$ cat src/rtl/mc_control_pkg.sv
// mc_control_pkg
//   Shared definitions for the multi-cycle controller: state encoding,
//   instruction opcode / function-code constants, ALU operation codes,
//   the decoded instruction class and the trap cause.
package mc_control_pkg;

  typedef enum logic [2:0] {
    S_IDLE   = 3'd0,
    S_FETCH  = 3'd1,
    S_DECODE = 3'd2,
    S_EXEC   = 3'd3,
    S_MEM    = 3'd4,
    S_WB     = 3'd5,
    S_TRAP   = 3'd6
  } state_e;

  // Instruction class latched in DECODE; everything after DECODE keys off it.
  typedef enum logic [2:0] {
    CLS_RTYPE,
    CLS_ADDI,
    CLS_LW,
    CLS_SW,
    CLS_BEQ,
    CLS_JUMP,
    CLS_ILL
  } instr_cls_e;

  typedef enum logic [1:0] {
    CAUSE_NONE,
    CAUSE_ILLEGAL,
    CAUSE_TIMEOUT
  } trap_cause_e;

  localparam logic [5:0] OP_RTYPE = 6'h00;
  localparam logic [5:0] OP_J     = 6'h02;
  localparam logic [5:0] OP_JAL   = 6'h03;
  localparam logic [5:0] OP_BEQ   = 6'h04;
  localparam logic [5:0] OP_ADDI  = 6'h08;
  localparam logic [5:0] OP_LW    = 6'h23;
  localparam logic [5:0] OP_SW    = 6'h2B;

  localparam logic [5:0] FN_ADD = 6'h20;
  localparam logic [5:0] FN_SUB = 6'h22;
  localparam logic [5:0] FN_AND = 6'h24;
  localparam logic [5:0] FN_OR  = 6'h25;
  localparam logic [5:0] FN_SLT = 6'h2A;

  localparam logic [2:0] ALU_AND = 3'b000;
  localparam logic [2:0] ALU_OR  = 3'b001;
  localparam logic [2:0] ALU_ADD = 3'b010;
  localparam logic [2:0] ALU_SUB = 3'b110;
  localparam logic [2:0] ALU_SLT = 3'b111;

  // Wait-counter value seen on the 16th consecutive not-ready MEM cycle.
  localparam logic [3:0] WAIT_LAST = 4'd15;

endpackage

$ cat src/rtl/mc_control_if.sv
// mc_control_if
//   Bundles the controller's instruction / memory inputs and its control
//   outputs. The slave modport is the controller's view; the master modport
//   is the view of whatever drives the instruction register and memory.
//   Inputs : INT, memReady, opCode[5:0], fnCode[5:0]
//   Outputs: PCWrite, loadEntry, IRWrite, RegDst, RegWrite, ALUSrc, Mem2Reg,
//            MemRead, MemWrite, branch, jump, op[2:0], state[2:0],
//            instrDone, illegal, memTimeout, retired[15:0]
interface mc_control_if;
  logic        INT;
  logic        memReady;
  logic [5:0]  opCode;
  logic [5:0]  fnCode;
  logic        PCWrite, loadEntry, IRWrite;
  logic        RegDst, RegWrite, ALUSrc, Mem2Reg, MemRead, MemWrite, branch, jump;
  logic [2:0]  op;
  logic [2:0]  state;
  logic        instrDone, illegal, memTimeout;
  logic [15:0] retired;

  modport master (
    output INT, memReady, opCode, fnCode,
    input  PCWrite, loadEntry, IRWrite, RegDst, RegWrite, ALUSrc, Mem2Reg,
           MemRead, MemWrite, branch, jump, op, state, instrDone, illegal,
           memTimeout, retired
  );

  modport slave (
    input  INT, memReady, opCode, fnCode,
    output PCWrite, loadEntry, IRWrite, RegDst, RegWrite, ALUSrc, Mem2Reg,
           MemRead, MemWrite, branch, jump, op, state, instrDone, illegal,
           memTimeout, retired
  );
endinterface

$ cat src/rtl/alu_op_dec.sv
// alu_op_dec
//   Purely combinational instruction decode: classifies opCode/fnCode and
//   selects the ALU operation the instruction uses in EXEC.
//   Inputs : i_opcode[5:0], i_fncode[5:0]
//   Outputs: o_op[2:0] ALU operation, o_cls instruction class (CLS_ILL when
//            the opcode or the R-type function code is not supported)
module alu_op_dec
  import mc_control_pkg::*;
(
  input  logic [5:0]  i_opcode,
  input  logic [5:0]  i_fncode,
  output logic [2:0]  o_op,
  output instr_cls_e  o_cls
);

  always_comb begin
    // NOTE: every output gets a default before the case so no path leaves it unassigned (no latch).
    o_op  = ALU_ADD;
    o_cls = CLS_ILL;
    case (i_opcode)
      OP_RTYPE: begin
        o_cls = CLS_RTYPE;
        case (i_fncode)
          FN_ADD:  o_op = ALU_ADD;
          FN_SUB:  o_op = ALU_SUB;
          FN_AND:  o_op = ALU_AND;
          FN_OR:   o_op = ALU_OR;
          FN_SLT:  o_op = ALU_SLT;
          default: o_cls = CLS_ILL;
        endcase
      end
      OP_J, OP_JAL: o_cls = CLS_JUMP;   // jal is treated as a plain jump: no link
      OP_BEQ: begin
        o_cls = CLS_BEQ;
        o_op  = ALU_SUB;
      end
      OP_ADDI: o_cls = CLS_ADDI;
      OP_LW:   o_cls = CLS_LW;
      OP_SW:   o_cls = CLS_SW;
      default: o_cls = CLS_ILL;
    endcase
  end

endmodule

$ cat src/rtl/mc_control.sv
// mc_control
//   Multi-cycle controller: IDLE -> FETCH -> DECODE -> EXEC -> [MEM] -> [WB]
//   with a sticky TRAP for illegal instructions and memory timeouts.
//   Control outputs are decoded from the registered state, the instruction
//   class latched in DECODE, and the two live handshake inputs (INT in IDLE,
//   memReady in MEM). retired counts instruction boundaries (instrDone).
//   Ports: clk, rst (async, active-high), bus (mc_control_if.slave)
module mc_control
  import mc_control_pkg::*;
(
  input  logic         clk,
  input  logic         rst,
  mc_control_if.slave  bus
);

  state_e      r_state;
  instr_cls_e  r_cls;
  logic [2:0]  r_alu;
  logic [3:0]  r_wait;
  logic        r_pend;
  trap_cause_e r_cause;
  logic [15:0] r_retired;

  logic [2:0]  w_dec_op;
  instr_cls_e  w_dec_cls;
  logic        w_pcw, w_le, w_irw, w_rdst, w_rw, w_alusrc, w_m2r;
  logic        w_mr, w_mw, w_branch, w_jump, w_done, w_ill, w_mto;
  logic [2:0]  w_op;

  alu_op_dec u_alu_op_dec (
    .i_opcode (bus.opCode),
    .i_fncode (bus.fnCode),
    .o_op     (w_dec_op),
    .o_cls    (w_dec_cls)
  );

  always_comb begin
    w_pcw = 1'b0;  w_le  = 1'b0;  w_irw    = 1'b0;  w_rdst = 1'b0;
    w_rw  = 1'b0;  w_m2r = 1'b0;  w_alusrc = 1'b0;  w_mr   = 1'b0;
    w_mw  = 1'b0;  w_branch = 1'b0;  w_jump = 1'b0;  w_done = 1'b0;
    w_ill = 1'b0;  w_mto = 1'b0;  w_op = ALU_ADD;
    case (r_state)
      // rst gating keeps loadEntry/PCWrite low while reset is held with INT=1.
      S_IDLE: if (bus.INT && !rst) begin
        w_le  = 1'b1;
        w_pcw = 1'b1;
      end
      S_FETCH: w_irw = 1'b1;
      S_EXEC: begin
        w_op = r_alu;
        case (r_cls)
          CLS_ADDI, CLS_LW, CLS_SW: w_alusrc = 1'b1;
          CLS_BEQ: begin
            w_branch = 1'b1;  w_pcw = 1'b1;  w_done = 1'b1;
          end
          CLS_JUMP: begin
            w_jump = 1'b1;  w_pcw = 1'b1;  w_done = 1'b1;
          end
          default: ;
        endcase
      end
      S_MEM: begin
        w_mr = (r_cls == CLS_LW);
        w_mw = (r_cls == CLS_SW);
        if (bus.memReady) begin
          if (r_cls == CLS_SW) begin
            w_pcw  = 1'b1;
            w_done = 1'b1;
          end
        end else if (r_wait == WAIT_LAST) begin
          w_mto = 1'b1;
        end
      end
      S_WB: begin
        w_rw   = 1'b1;  w_pcw = 1'b1;  w_done = 1'b1;
        w_rdst = (r_cls == CLS_RTYPE);
        w_m2r  = (r_cls == CLS_LW);
      end
      S_TRAP: begin
        w_ill = (r_cause == CAUSE_ILLEGAL);
        w_mto = (r_cause == CAUSE_TIMEOUT);
      end
      default: ;
    endcase
    // A pending entry request is serviced at the instruction boundary.
    if (w_done && r_pend) w_le = 1'b1;
  end

  always_ff @(posedge clk or posedge rst) begin
    if (rst) begin
      r_state   <= S_IDLE;
      r_cls     <= CLS_ILL;
      r_alu     <= ALU_ADD;
      r_wait    <= '0;
      r_pend    <= 1'b0;
      r_cause   <= CAUSE_NONE;
      r_retired <= '0;
    end else begin
      // NOTE: non-blocking assignments so every register samples pre-edge values.
      // A new INT outside IDLE (including one on a boundary) arms the next boundary.
      r_pend <= (r_pend && !w_done) || (bus.INT && (r_state != S_IDLE));
      if (w_done) r_retired <= r_retired + 16'd1;
      case (r_state)
        S_IDLE:  if (bus.INT) r_state <= S_FETCH;
        S_FETCH: r_state <= S_DECODE;
        S_DECODE: begin
          r_cls <= w_dec_cls;
          r_alu <= w_dec_op;
          if (w_dec_cls == CLS_ILL) begin
            r_cause <= CAUSE_ILLEGAL;
            r_state <= S_TRAP;
          end else begin
            r_state <= S_EXEC;
          end
        end
        S_EXEC: begin
          case (r_cls)
            CLS_LW, CLS_SW: begin
              r_wait  <= '0;
              r_state <= S_MEM;
            end
            CLS_BEQ, CLS_JUMP: r_state <= S_FETCH;
            default:           r_state <= S_WB;
          endcase
        end
        S_MEM: begin
          if (bus.memReady) begin
            if (r_cls == CLS_LW) r_state <= S_WB;
            else                 r_state <= S_FETCH;
          end else if (r_wait == WAIT_LAST) begin
            r_cause <= CAUSE_TIMEOUT;
            r_state <= S_TRAP;
          end else begin
            r_wait <= r_wait + 4'd1;
          end
        end
        S_WB:    r_state <= S_FETCH;
        S_TRAP:  r_state <= S_TRAP;
        default: r_state <= S_IDLE;
      endcase
    end
  end

  assign bus.PCWrite    = w_pcw;
  assign bus.loadEntry  = w_le;
  assign bus.IRWrite    = w_irw;
  assign bus.RegDst     = w_rdst;
  assign bus.RegWrite   = w_rw;
  assign bus.ALUSrc     = w_alusrc;
  assign bus.Mem2Reg    = w_m2r;
  assign bus.MemRead    = w_mr;
  assign bus.MemWrite   = w_mw;
  assign bus.branch     = w_branch;
  assign bus.jump       = w_jump;
  assign bus.op         = w_op;
  assign bus.state      = r_state;
  assign bus.instrDone  = w_done;
  assign bus.illegal    = w_ill;
  assign bus.memTimeout = w_mto;
  assign bus.retired    = r_retired;

endmodule

$ cat src/flat_wrapper.sv
// flat-port wrapper written by rule: the top's interface ports become plain ports
module mc_control_flat import mc_control_pkg::*;
  (clk, rst, bus_INT, bus_memReady, bus_opCode, bus_fnCode, bus_PCWrite, bus_loadEntry, bus_IRWrite, bus_RegDst, bus_RegWrite, bus_ALUSrc, bus_Mem2Reg, bus_MemRead, bus_MemWrite, bus_branch, bus_jump, bus_op, bus_state, bus_instrDone, bus_illegal, bus_memTimeout, bus_retired);
  mc_control_if bus_i ();
  input  logic clk;
  input  logic rst;
  input wire logic [$bits(bus_i.INT)-1:0] bus_INT;
  input wire logic [$bits(bus_i.memReady)-1:0] bus_memReady;
  input wire logic [$bits(bus_i.opCode)-1:0] bus_opCode;
  input wire logic [$bits(bus_i.fnCode)-1:0] bus_fnCode;
  output wire logic [$bits(bus_i.PCWrite)-1:0] bus_PCWrite;
  output wire logic [$bits(bus_i.loadEntry)-1:0] bus_loadEntry;
  output wire logic [$bits(bus_i.IRWrite)-1:0] bus_IRWrite;
  output wire logic [$bits(bus_i.RegDst)-1:0] bus_RegDst;
  output wire logic [$bits(bus_i.RegWrite)-1:0] bus_RegWrite;
  output wire logic [$bits(bus_i.ALUSrc)-1:0] bus_ALUSrc;
  output wire logic [$bits(bus_i.Mem2Reg)-1:0] bus_Mem2Reg;
  output wire logic [$bits(bus_i.MemRead)-1:0] bus_MemRead;
  output wire logic [$bits(bus_i.MemWrite)-1:0] bus_MemWrite;
  output wire logic [$bits(bus_i.branch)-1:0] bus_branch;
  output wire logic [$bits(bus_i.jump)-1:0] bus_jump;
  output wire logic [$bits(bus_i.op)-1:0] bus_op;
  output wire logic [$bits(bus_i.state)-1:0] bus_state;
  output wire logic [$bits(bus_i.instrDone)-1:0] bus_instrDone;
  output wire logic [$bits(bus_i.illegal)-1:0] bus_illegal;
  output wire logic [$bits(bus_i.memTimeout)-1:0] bus_memTimeout;
  output wire logic [$bits(bus_i.retired)-1:0] bus_retired;
  assign bus_i.INT = bus_INT;
  assign bus_i.memReady = bus_memReady;
  assign bus_i.opCode = bus_opCode;
  assign bus_i.fnCode = bus_fnCode;
  assign bus_PCWrite = bus_i.PCWrite;
  assign bus_loadEntry = bus_i.loadEntry;
  assign bus_IRWrite = bus_i.IRWrite;
  assign bus_RegDst = bus_i.RegDst;
  assign bus_RegWrite = bus_i.RegWrite;
  assign bus_ALUSrc = bus_i.ALUSrc;
  assign bus_Mem2Reg = bus_i.Mem2Reg;
  assign bus_MemRead = bus_i.MemRead;
  assign bus_MemWrite = bus_i.MemWrite;
  assign bus_branch = bus_i.branch;
  assign bus_jump = bus_i.jump;
  assign bus_op = bus_i.op;
  assign bus_state = bus_i.state;
  assign bus_instrDone = bus_i.instrDone;
  assign bus_illegal = bus_i.illegal;
  assign bus_memTimeout = bus_i.memTimeout;
  assign bus_retired = bus_i.retired;
  mc_control u_core (.clk(clk), .rst(rst), .bus(bus_i));
endmodule
$ cat config.mk
export PLATFORM = asap7
export DESIGN_NAME = mc_control_flat
export DESIGN_NICKNAME = d
export VERILOG_FILES = /design/src/rtl/mc_control_pkg.sv /design/src/rtl/mc_control_if.sv /design/src/rtl/alu_op_dec.sv /design/src/rtl/mc_control.sv /design/src/flat_wrapper.sv
export SDC_FILE = /design/constraint.sdc
export NUM_CORES = 1
export LEC_CHECK = 0
export ABC_AREA = 1
export BUFFER_PORTS_ARGS = -buffer_cell BUFx2_ASAP7_75t_R
export CAP_MARGIN = 40
export CORE_MARGIN = 1
export CORE_UTILIZATION = 55
export CORNER = BC
export DETAILED_ROUTE_END_ITERATION = 6
export PLACE_DENSITY = 0.9
export SLEW_MARGIN = 15
export SYNTH_ARGS = -nofsm -noshare
export SYNTH_HDL_FRONTEND = slang
export SYNTH_SLANG_ARGS = --single-unit
$ cat constraint.sdc
# times in ps, capacitances in fF
create_clock -name clk -period 248 [get_ports clk]
set_clock_uncertainty 5 [all_clocks]
set_input_delay 24.8 -clock clk [delete_from_list [all_inputs] [get_ports clk]]
set_output_delay 24.8 -clock clk [all_outputs]
set_load 5 [all_outputs]
==> results of run 1 <==
-- cells by family after synthesis --
| family | synth area share [%] |
|---|---|
| XOR/XNOR | 5.62 |
| flip-flops | 34.9 |
| other | 0.126 |
| AO/OA/AOI/OAI | 15.1 |
| AND/OR/NAND/NOR | 36.7 |
| buffers and inverters | 7.59 |
-- sequential cells by signal (all words and copies together) (netlist names) --
name                cells
u_core.r_cause          2
u_core.bus.state        3
u_core.r_cls            3
u_core.r_wait           4
u_core.bus.retired     16
u_core.r_alu            3
u_core.r_pend           1
-- worst max-delay path by stage --
stage | from | to | slack [ps] | cells past startpoint
floorplan | u_core.bus.state[1]$_DFFE_PP0P_ | bus_loadEntry | 21 | 6
global placement | u_core.bus.state[1]$_DFFE_PP0P_ | bus_memTimeout | 22 | 6
detailed placement | u_core.bus.state[1]$_DFFE_PP0P_ | bus_memTimeout | 20 | 6
CTS | u_core.bus.state[1]$_DFFE_PP0P_ | bus_memTimeout | -5 | 7
global route | u_core.bus.state[0]$_DFFE_PP0P_ | bus_loadEntry | 3 | 6
finish | u_core.bus.state[1]$_DFFE_PP0P_ | bus_memTimeout | 11 | 7
-- power by group through the flow --
stage / clock network (uW) / logic [uW] / registers, uW
floorplan: 0 / 475 / 282
global placement: 0 / 537 / 294
detailed placement: 0 / 545 / 295
CTS: 135 / 585 / 276
global route: 142 / 636 / 280
finish: 135 / 613 / 277
-- cells in the mapped netlist (all sizes together), types with 3 or more instances --
cell type / count
INV: 46
NOR2: 43
NAND2: 34
DFFASRHQN: 32
AND3: 15
AOI21: 12
OAI21: 12
XOR2: 12
AO21: 11
AND2: 9
NAND3: 9
NOR3: 6
BUF: 4
AOI22: 3
OA21: 3
OR2: 3
-- what timing repair did --
| item | CTS | global route |
|---|---|---|
| pin swaps | 1 | 2 |
| gates cloned | 0 | 0 |
| setup buffers | 7 | 10 |
| resized for setup | 0 | 0 |
| hold endpoints to repair | 2 | 0 |
| endpoints found under the setup margin | 4 | 1 |
| hold buffers | 3 | 0 |
-- layout make-up --
| type | count | area share [%] |
|---|---|---|
| clock buffer | 6 | 1.36 |
| clock inverter | 2 | 0.366 |
| inverter | 46 | 4.86 |
| multi-input combinational | 180 | 45.5 |
| sequential | 32 | 27.7 |
| tap | 58 | 3.86 |
| tie | 32 | 3.19 |
| timing repair buffer | 75 | 13.2 |
-- through the flow --
| stage | hold WS, ps | setup TNS, ps | util [%] |
|---|---|---|---|
| floorplan | 20.8 | 0 | - |
| global placement | 33.3 | 0 | 67.0 |
| detailed placement | 33.8 | 0 | 67.0 |
| CTS | 4.66 | -4.71 | 69.6 |
| global route | 3.26 | 0 | 71.0 |
| finish | 5.06 | 0 | 71.0 |
-- worst register-to-register path, stage by stage (launching register included) --
cell         delay, ps
DFFASRHQNx1         47
BUFx3               19
NAND2x2             14
NOR2x2              16
BUFx3               17
BUFx3               14
NAND2x2              9
NOR2x2              12
OAI21x1             21
XOR2x2              30
-- metal layers --
metal  up-vias  track usage (%)  part of all wire [%]
M1        1008                -                     -
M2        1354             16.7                    32
M3         143             17.7                    53
M4          25             3.80                    12
M5           0             2.20                   3.0
M6           0                0                     0
M7           -                0                     0
==> results.yml, run 1 <==
clock_tree:
  cts-root-buf: "BUFx2"
  cts_tree: "done"
  numCtsBuffers: 5
  h-tree-depth: 2
  clock_latency_ps: 40
  clk_pin_slew_ps: 27
  numClockSinks: 32
  clockBufferDepth: 2
route:
  postRouteWirelength_um: 657
  avgViaCountPerCell: 5.87
  wl_m3_um: 347
  dr_total_vias: 2530
  wl_per_cell_um: 1.52
  ant_nets: 0
  first_pass_iters: 3
  wl_m2_um: 212
  first_iter_violations: 27
  wl_m4_um: 76
  drc: 0
final_layout:
  antenna_cells: 0
  area_growth_pct: 26.1
  drive_gt1_share_pct: 34.9
  final_cells: 431
  nFillCells: 333
  multi_input_area_um2: 19.9
  layout_commonest_cell: "BUFx2"
  final-seq-area_um2: 12.1
  layout_common_cells: "59 x BUFx2, 41 x INVx1, 37 x NOR2x1, 32 x DFFASRHQNx1, 32 x TIEHIx1"
  layout.nets: 388
  fin_area_um2: 43.8
sta:
  setup_violations: 0
  period_needed_ps: 237
  relSlewSlack_pct: 77.4
  tightest_slew_ps: 72.4
  fmax_ghz: 4.22
  report.final.slew_viol_count: 0
  period_share_pct: 95.6
  hold_violations: 0
  finalWorstSetupSlack_ps: 11.0
  rsz0062_at_grt: "no"
critical_path:
  endpoint_kind: "output pin"
  critPathRequiredTime_ps: 218
  worstPathMaxFanout: 5
  critPathLaunchType: "flip-flop"
  regToRegEndpoint: "u_core.bus.retired[8]$_DFFE_PP0P_"
  critPathKind: "reg -> out"
  crit_chain: "BUFx3 -> NAND2x2 -> NOR2x2 -> NAND2x2 -> INVx1 -> AO32x1 -> BUFx2"
  cp_slowest_stage_delay_ps: 47
  reg2reg_depth: 9
  crit_slowest_cell: "DFFASRHQNx1"
  critical_path_buf_inv_count: 3
  cp_common_cell: "NAND2x2"
  r2r-start: "u_core.bus.state[1]$_DFFE_PP0P_"
  cpLargestDelayFamily: "buffers and inverters"
  rrSetupSlack_ps: 32
  arrival_ps: 207
place:
  port_buffers: 51
  dpl_cell_area_um2: 41.4
  place_inst: 403
  gp_congestion: 0.572
  hpwl_um: 512
  dp_slack_ps: 20.0
floorplan:
  initial_core_util_pct: 56.3
  core_um2: 61.7
  die_x_um: 9.95
  die_area_um2: 99.0
  die_h_um: 9.95
  placementRows: 29
  io_pins: 52
pwr:
  clock_power_share_pct: 13.2
  internal_power_uw: 524
  power_frac_seq_pct: 27.0
  switching_share_pct: 48.8
  power_switching_uw: 500
  power_frac_comb_pct: 59.8
  p_leak_uw: 0.0239
  peakVddDrop_mv: 8.20
  power_uw: 1020
  p_per_area_nw_per_um2: 23400
flow_run:
  drv_cap: 0
logic_synthesis:
  async_flop_share_pct: 100
  yosysTopAreaCell: "DFFASRHQNx1"
  ys_ff_latch: 32
  syn-instance-count: 263
  synth.yosys.seq_area_share_pct: 34.9
  avgSynthCellArea_um2: 0.132
  synth_cell_types: 32
  syn_area_um2: 34.8
  synth-main-ff-cell: "DFFASRHQNx1"
  synth_top_area_share_pct: 34.9
  synthTopCellsByArea: "DFFASRHQNx1 35%, NOR2x1 9.3%, NAND2x1 7.0%"
  yosysWarnings: 1
global_route:
  grt_max_degree: 33
  track_usage_pct: 8.31
  grt_overflow_total: 0
  grt_pass1_wl_um: 1070
  grt_pass1_vias: 2447
hold_path:
  hold_class: "in -> reg"
  min_from: "bus_INT"
  hold_depth: 4
  min_to: "u_core.r_pend$_DFF_PP0_"
run_status:
  run_status: "finished, final reports clean"
No activity file was read; power rests on OpenSTA's default activity.
==> run 2: changes to the inputs <==
PLACE_DENSITY = default   (was 0.9)
PLACE_DENSITY_LB_ADDON = 0.05   (was default)
==> run 2 against run 1 <==
Against the previous run: core utilization is 1.2 points lower; final area is 1.6% lower; first-iteration DRC count is 15% lower; clock power hardly changed; final cell count is 2.3% lower; via count is 2.8% lower; critical endpoint unchanged; largest cell class unchanged.
==> results.yml, run 2 (synthesis gave the netlist of run 1 again) <==
floorplan:
  die_area_um2: 99.0
  placementRows: 29
  core_um2: 61.7
  io_pins: 52
  die_h_um: 9.95
  die_x_um: 9.95
  initial_core_util_pct: 56.3
route:
  first_iter_violations: 23
  drc: 0
  postRouteWirelength_um: 608
  avgViaCountPerCell: 5.84
  ant_nets: 0
  first_pass_iters: 2
  wl_per_cell_um: 1.44
  dr_total_vias: 2459
final_layout:
  drive_gt1_share_pct: 33.1
  layout_commonest_cell: "BUFx2"
  nFillCells: 353
  antenna_cells: 0
  utilization_pct: 69.8
  area_growth_pct: 24.0
  layout_common_cells: "60 x BUFx2, 41 x INVx1, 37 x NOR2x1, 32 x DFFASRHQNx1, 32 x TIEHIx1"
  final_cells: 421
  largest_register_ffs: 16
  layout.nets: 378
sta:
  setup_violations: 0
  fmax_ghz: 4.16
  relSlewSlack_pct: 77.2
  rsz0062_at_grt: "no"
  setup_tns_ps: 0
  hold_violations: 0
  period_share_pct: 96.9
  tightest_slew_ps: 73.0
  report.final.slew_viol_count: 0
  period_needed_ps: 240
  finalWorstSetupSlack_ps: 7.57
run_status:
  run_status: "finished, final reports clean"
place:
  dp_slack_ps: 32.2
  gp_congestion: 0.528
  port_buffers: 51
  hpwl_um: 490
  place_inst: 404
pwr:
  p_leak_uw: 0.0231
  p_per_area_nw_per_um2: 23100
  power_frac_seq_pct: 27.4
  switching_share_pct: 48.5
  clock_power_share_pct: 13.2
  internal_power_uw: 514
  peakVddDrop_mv: 6.34
  power_frac_comb_pct: 59.4
  power_switching_uw: 484
clock_tree:
  clk_pin_slew_ps: 25
  cts-root-buf: "BUFx2"
  h-tree-depth: 2
  cts-resized-gates: 0
  numClockSinks: 32
  clock_latency_ps: 38
  clockBufferDepth: 2
  numCtsBuffers: 5
  cts_tree: "done"
global_route:
  grt_pass1_wl_um: 1030
  grt_pass1_vias: 2424
  grt_overflow_total: 0
  track_usage_pct: 7.94
  grt_max_degree: 33
critical_path:
  arrival_ps: 211
  regToRegEndpoint: "u_core.bus.retired[9]$_DFFE_PP0P_"
  r2r-start: "u_core.bus.state[0]$_DFFE_PP0P_"
  critPathRequiredTime_ps: 218
  endpoint_kind: "output pin"
  critPathLaunchType: "flip-flop"
  worstPathMaxFanout: 5
  rrSetupSlack_ps: 37
  critPathKind: "reg -> out"
  endpoint: "bus_memTimeout"
  crit_path_start: "u_core.bus.state[1]$_DFFE_PP0P_"
  reg2reg_depth: 8
flow_run:
  drv_cap: 0
hold_path:
  hold_class: "in -> reg"
[run 2: cell types whose count changed in the layout (fill, tap and decap cells not counted)]
cell,previous run,this run
BUFx3,21,8
BUFx6f,0,3
BUFx2,59,60
INVx4,2,1
[run 2: area by class of cell]
class                      count  area, um2  share of cell area (%)
clock buffer                   7      0.671                    1.56
clock inverter                 1     0.0729                   0.169
inverter                      46       2.13                    4.94
multi-input combinational    180       19.9                    46.3
sequential                    32       12.1                    28.1
tap                           58       1.69                    3.92
tie                           32       1.40                    3.25
timing repair buffer          65       5.07                    11.8
[run 2: what timing repair did]
item / in CTS / in global routing
endpoints found under the setup margin: 3 / 0
hold buffers: 3 / 0
endpoints found under the hold margin: 2 / 0
setup buffers: 6 / 0
[run 2: per-layer routing]
| layer | wire length, um | track usage [%] | vias up |
|---|---|---|---|
| M2 | 223 | 17.0 | 1318 |
| M1 | - | - | 988 |
| M6 | 0 | 0 | 0 |
| M4 | 57 | 3.18 | 31 |
| M3 | 305 | 16.5 | 122 |
| M7 | 0 | 0 | - |
| M5 | 21 | 1.94 | 0 |
[run 2: worst min-delay path by stage]
stage	from	to	slack (ps)	cells after the start
3_3_place_gp	u_core.r_pend$_DFF_PP0_	u_core.r_pend$_DFF_PP0_	34	1
5_1_grt	bus_fnCode[0]	u_core.r_alu[0]$_DFFE_PP0P_	5	4
3_5_place_dp	u_core.r_pend$_DFF_PP0_	u_core.r_pend$_DFF_PP0_	34	1
4_1_cts	bus_fnCode[0]	u_core.r_alu[0]$_DFFE_PP0P_	6	4
6_report	bus_fnCode[0]	u_core.r_alu[0]$_DFFE_PP0P_	7	4
2_1_floorplan	bus_fnCode[0]	u_core.r_alu[0]$_DFFE_PP0P_	21	2
[run 2: worst max-delay path: stages, from the launching register on]
cell	delay [ps]
DFFASRHQNx1	45
BUFx6f	19
NAND2x2	15
NOR2x2	16
NAND2x2	18
INVx1	14
AO32x1	24
BUFx2	19
[run 2: power by group through the flow]
stage,sequential (uW),clock (uW),combinational (uW)
6_report,273,132,593
5_1_grt,276,139,617
4_1_cts,273,133,596
3_5_place_dp,294,0,546
3_3_place_gp,294,0,543
2_1_floorplan,282,0,475
[run 2: stage by stage]
| step | hold slack (ps) | power [uW] | cell area (um2) |
|---|---|---|---|
| after CTS | 5.90 | 1000 | 43.1 |
| after detailed placement | 34.0 | 840 | 41.5 |
| after floorplan | 20.8 | 757 | 36.1 |
| final | 7.46 | 997 | 43.1 |
| after global placement | 33.6 | 837 | 41.5 |
| after global routing | 5.32 | 1030 | 43.1 |
==> run 3: changes to the inputs <==
PLACE_DENSITY = 0.83   (was default)
PLACE_DENSITY_LB_ADDON = default   (was 0.05)
==> run 3 against run 2 <==
Against the previous run: first-iteration DRC count is 120% higher; final cell count is 0.24% higher; non-clock buffer count is 1 higher; worst hold slack better by 0.088 ps; wire length is 0.66% higher; sequential power is 3% higher; count of clock-buffer cells in the layout is 1 higher; worst setup slack better by 2.4 ps; flip-flop and latch count stayed put; global-route usage hardly changed; critical path depth stayed put; clock power is 27% higher.
==> results.yml, run 3 (synthesis gave the netlist of run 1 again) <==
place:
  place_inst: 403
  hpwl_um: 494
  gp_congestion: 0.545
  dp_slack_ps: 18.9
  port_buffers: 51
  dpl_cell_area_um2: 41.4
sta:
  relSlewSlack_pct: 77.4
  rsz0062_at_grt: "no"
  tightest_slew_ps: 72.3
  hold_violations: 0
  finalWorstSetupSlack_ps: 9.97
  fmax_ghz: 4.20
  period_needed_ps: 238
  period_share_pct: 96.0
  hold_slack_ps: 7.55
  setup_violations: 0
  report.final.slew_viol_count: 0
route:
  first_iter_violations: 51
  ant_nets: 0
  postRouteWirelength_um: 612
  drc: 0
  first_pass_iters: 2
  avgViaCountPerCell: 5.89
  wl_per_cell_um: 1.45
  dr_total_vias: 2486
clock_tree:
  h-tree-depth: 2
  numCtsBuffers: 5
  cts-root-buf: "BUFx2"
  clk_pin_slew_ps: 24
  clockBufferDepth: 2
  clock_latency_ps: 38
  numClockSinks: 32
  cts_tree: "done"
global_route:
  grt_max_degree: 33
  track_usage_pct: 7.90
  grt_pass1_vias: 2407
  grt_pass1_wl_um: 1030
  grt_overflow_total: 0
floorplan:
  die_x_um: 9.95
  placementRows: 29
  die_h_um: 9.95
  io_pins: 52
  core_um2: 61.7
  initial_core_util_pct: 56.3
  die_area_um2: 99.0
critical_path:
  critPathKind: "reg -> out"
  r2r-start: "u_core.bus.state[2]$_DFFE_PP0P_"
  critPathRequiredTime_ps: 218
  crit_path_start: "u_core.bus.state[1]$_DFFE_PP0P_"
  endpoint_kind: "output pin"
  reg2reg_depth: 6
  critPathLaunchType: "flip-flop"
  rrSetupSlack_ps: 37
  arrival_ps: 208
  regToRegEndpoint: "u_core.bus.retired[8]$_DFFE_PP0P_"
  worstPathMaxFanout: 10
run_status:
  run_status: "finished, final reports clean"
final_layout:
  antenna_cells: 0
  final_cells: 422
  layout_commonest_cell: "BUFx2"
  area_growth_pct: 24.9
  fin_area_um2: 43.4
  layout.nets: 379
  drive_gt1_share_pct: 33.2
  layout_common_cells: "58 x BUFx2, 41 x INVx1, 37 x NOR2x1, 32 x DFFASRHQNx1, 32 x TIEHIx1"
  largest_register_ffs: 16
pwr:
  p_per_area_nw_per_um2: 23800
  p_leak_uw: 0.0234
  power_uw: 1030
  peakVddDrop_mv: 6.43
flow_run:
  drv_cap: 0
hold_path:
  hold_depth: 4
  min_to: "u_core.r_alu[0]$_DFFE_PP0P_"
  hold_class: "in -> reg"
  min_from: "bus_fnCode[0]"
run 3: cell types whose count changed in the layout (fill, tap and decap cells not counted):
cell | previous run | this run
BUFx12 | 1 | 2
BUFx2 | 60 | 58
BUFx3 | 8 | 11
BUFx6f | 3 | 2
BUFx8 | 0 | 1
INVx3 | 2 | 1
run 3: through the flow:
step | setup TNS [ps] | utilization [%]
global route | 0 | 70.3
detailed placement | 0 | 67.1
CTS | -0.863 | 69.9
global placement | 0 | 67.1
floorplan | 0 | -
finish | 0 | 70.3
run 3: worst max-delay path, stage by stage, from the launching register on:
cell and delay (ps):
DFFASRHQNx1 54, BUFx6f 21, INVx4 10, NOR3x2 13, AOI21x1 19, NAND2x2 13, BUFx6f 20, BUFx3 18
run 3: area by class of cell:
class                      count  area (um2)
sequential                    32        12.1
clock buffer                   8        1.01
fill                         329        18.3
tie                           32        1.40
timing repair buffer          66        5.12
inverter                      46        2.13
tap                           58        1.69
multi-input combinational    180        19.9
run 3: how the worst max path moves through the flow:
stage | endpoint | slack, ps | cells past startpoint
after floorplan | bus_loadEntry | 21 | 6
final | bus_instrDone | 10 | 7
after CTS | bus_memTimeout | -0.9 | 6
after global routing | bus_memTimeout | 0.5 | 6
after detailed placement | bus_memTimeout | 19 | 6
after global placement | bus_memTimeout | 22 | 6
run 3: report_power, final:
part           switching, uW  internal (uW)
registers               55.3            226
clock network           68.4           99.3
logic                    360            225
run 3: what timing repair did:
action                     CTS  global route
pin swaps                    1             1
setup endpoints to repair    4             2
setup buffers                5             3
resized for setup            0             1
hold endpoints to repair     2             0
hold buffers                 3             0
run 3: metal layers:
metal  GRT usage, %  wire length, um  up-vias  share of wire (%)
M6                0                0        0                  0
M2             16.7              221     1331                 36
M3             16.4              309      133                 50
M4             3.18               58       33                9.5
M1                -                -      989                  -
M7                0                0        -                  0
M5             2.16               22        0                3.6
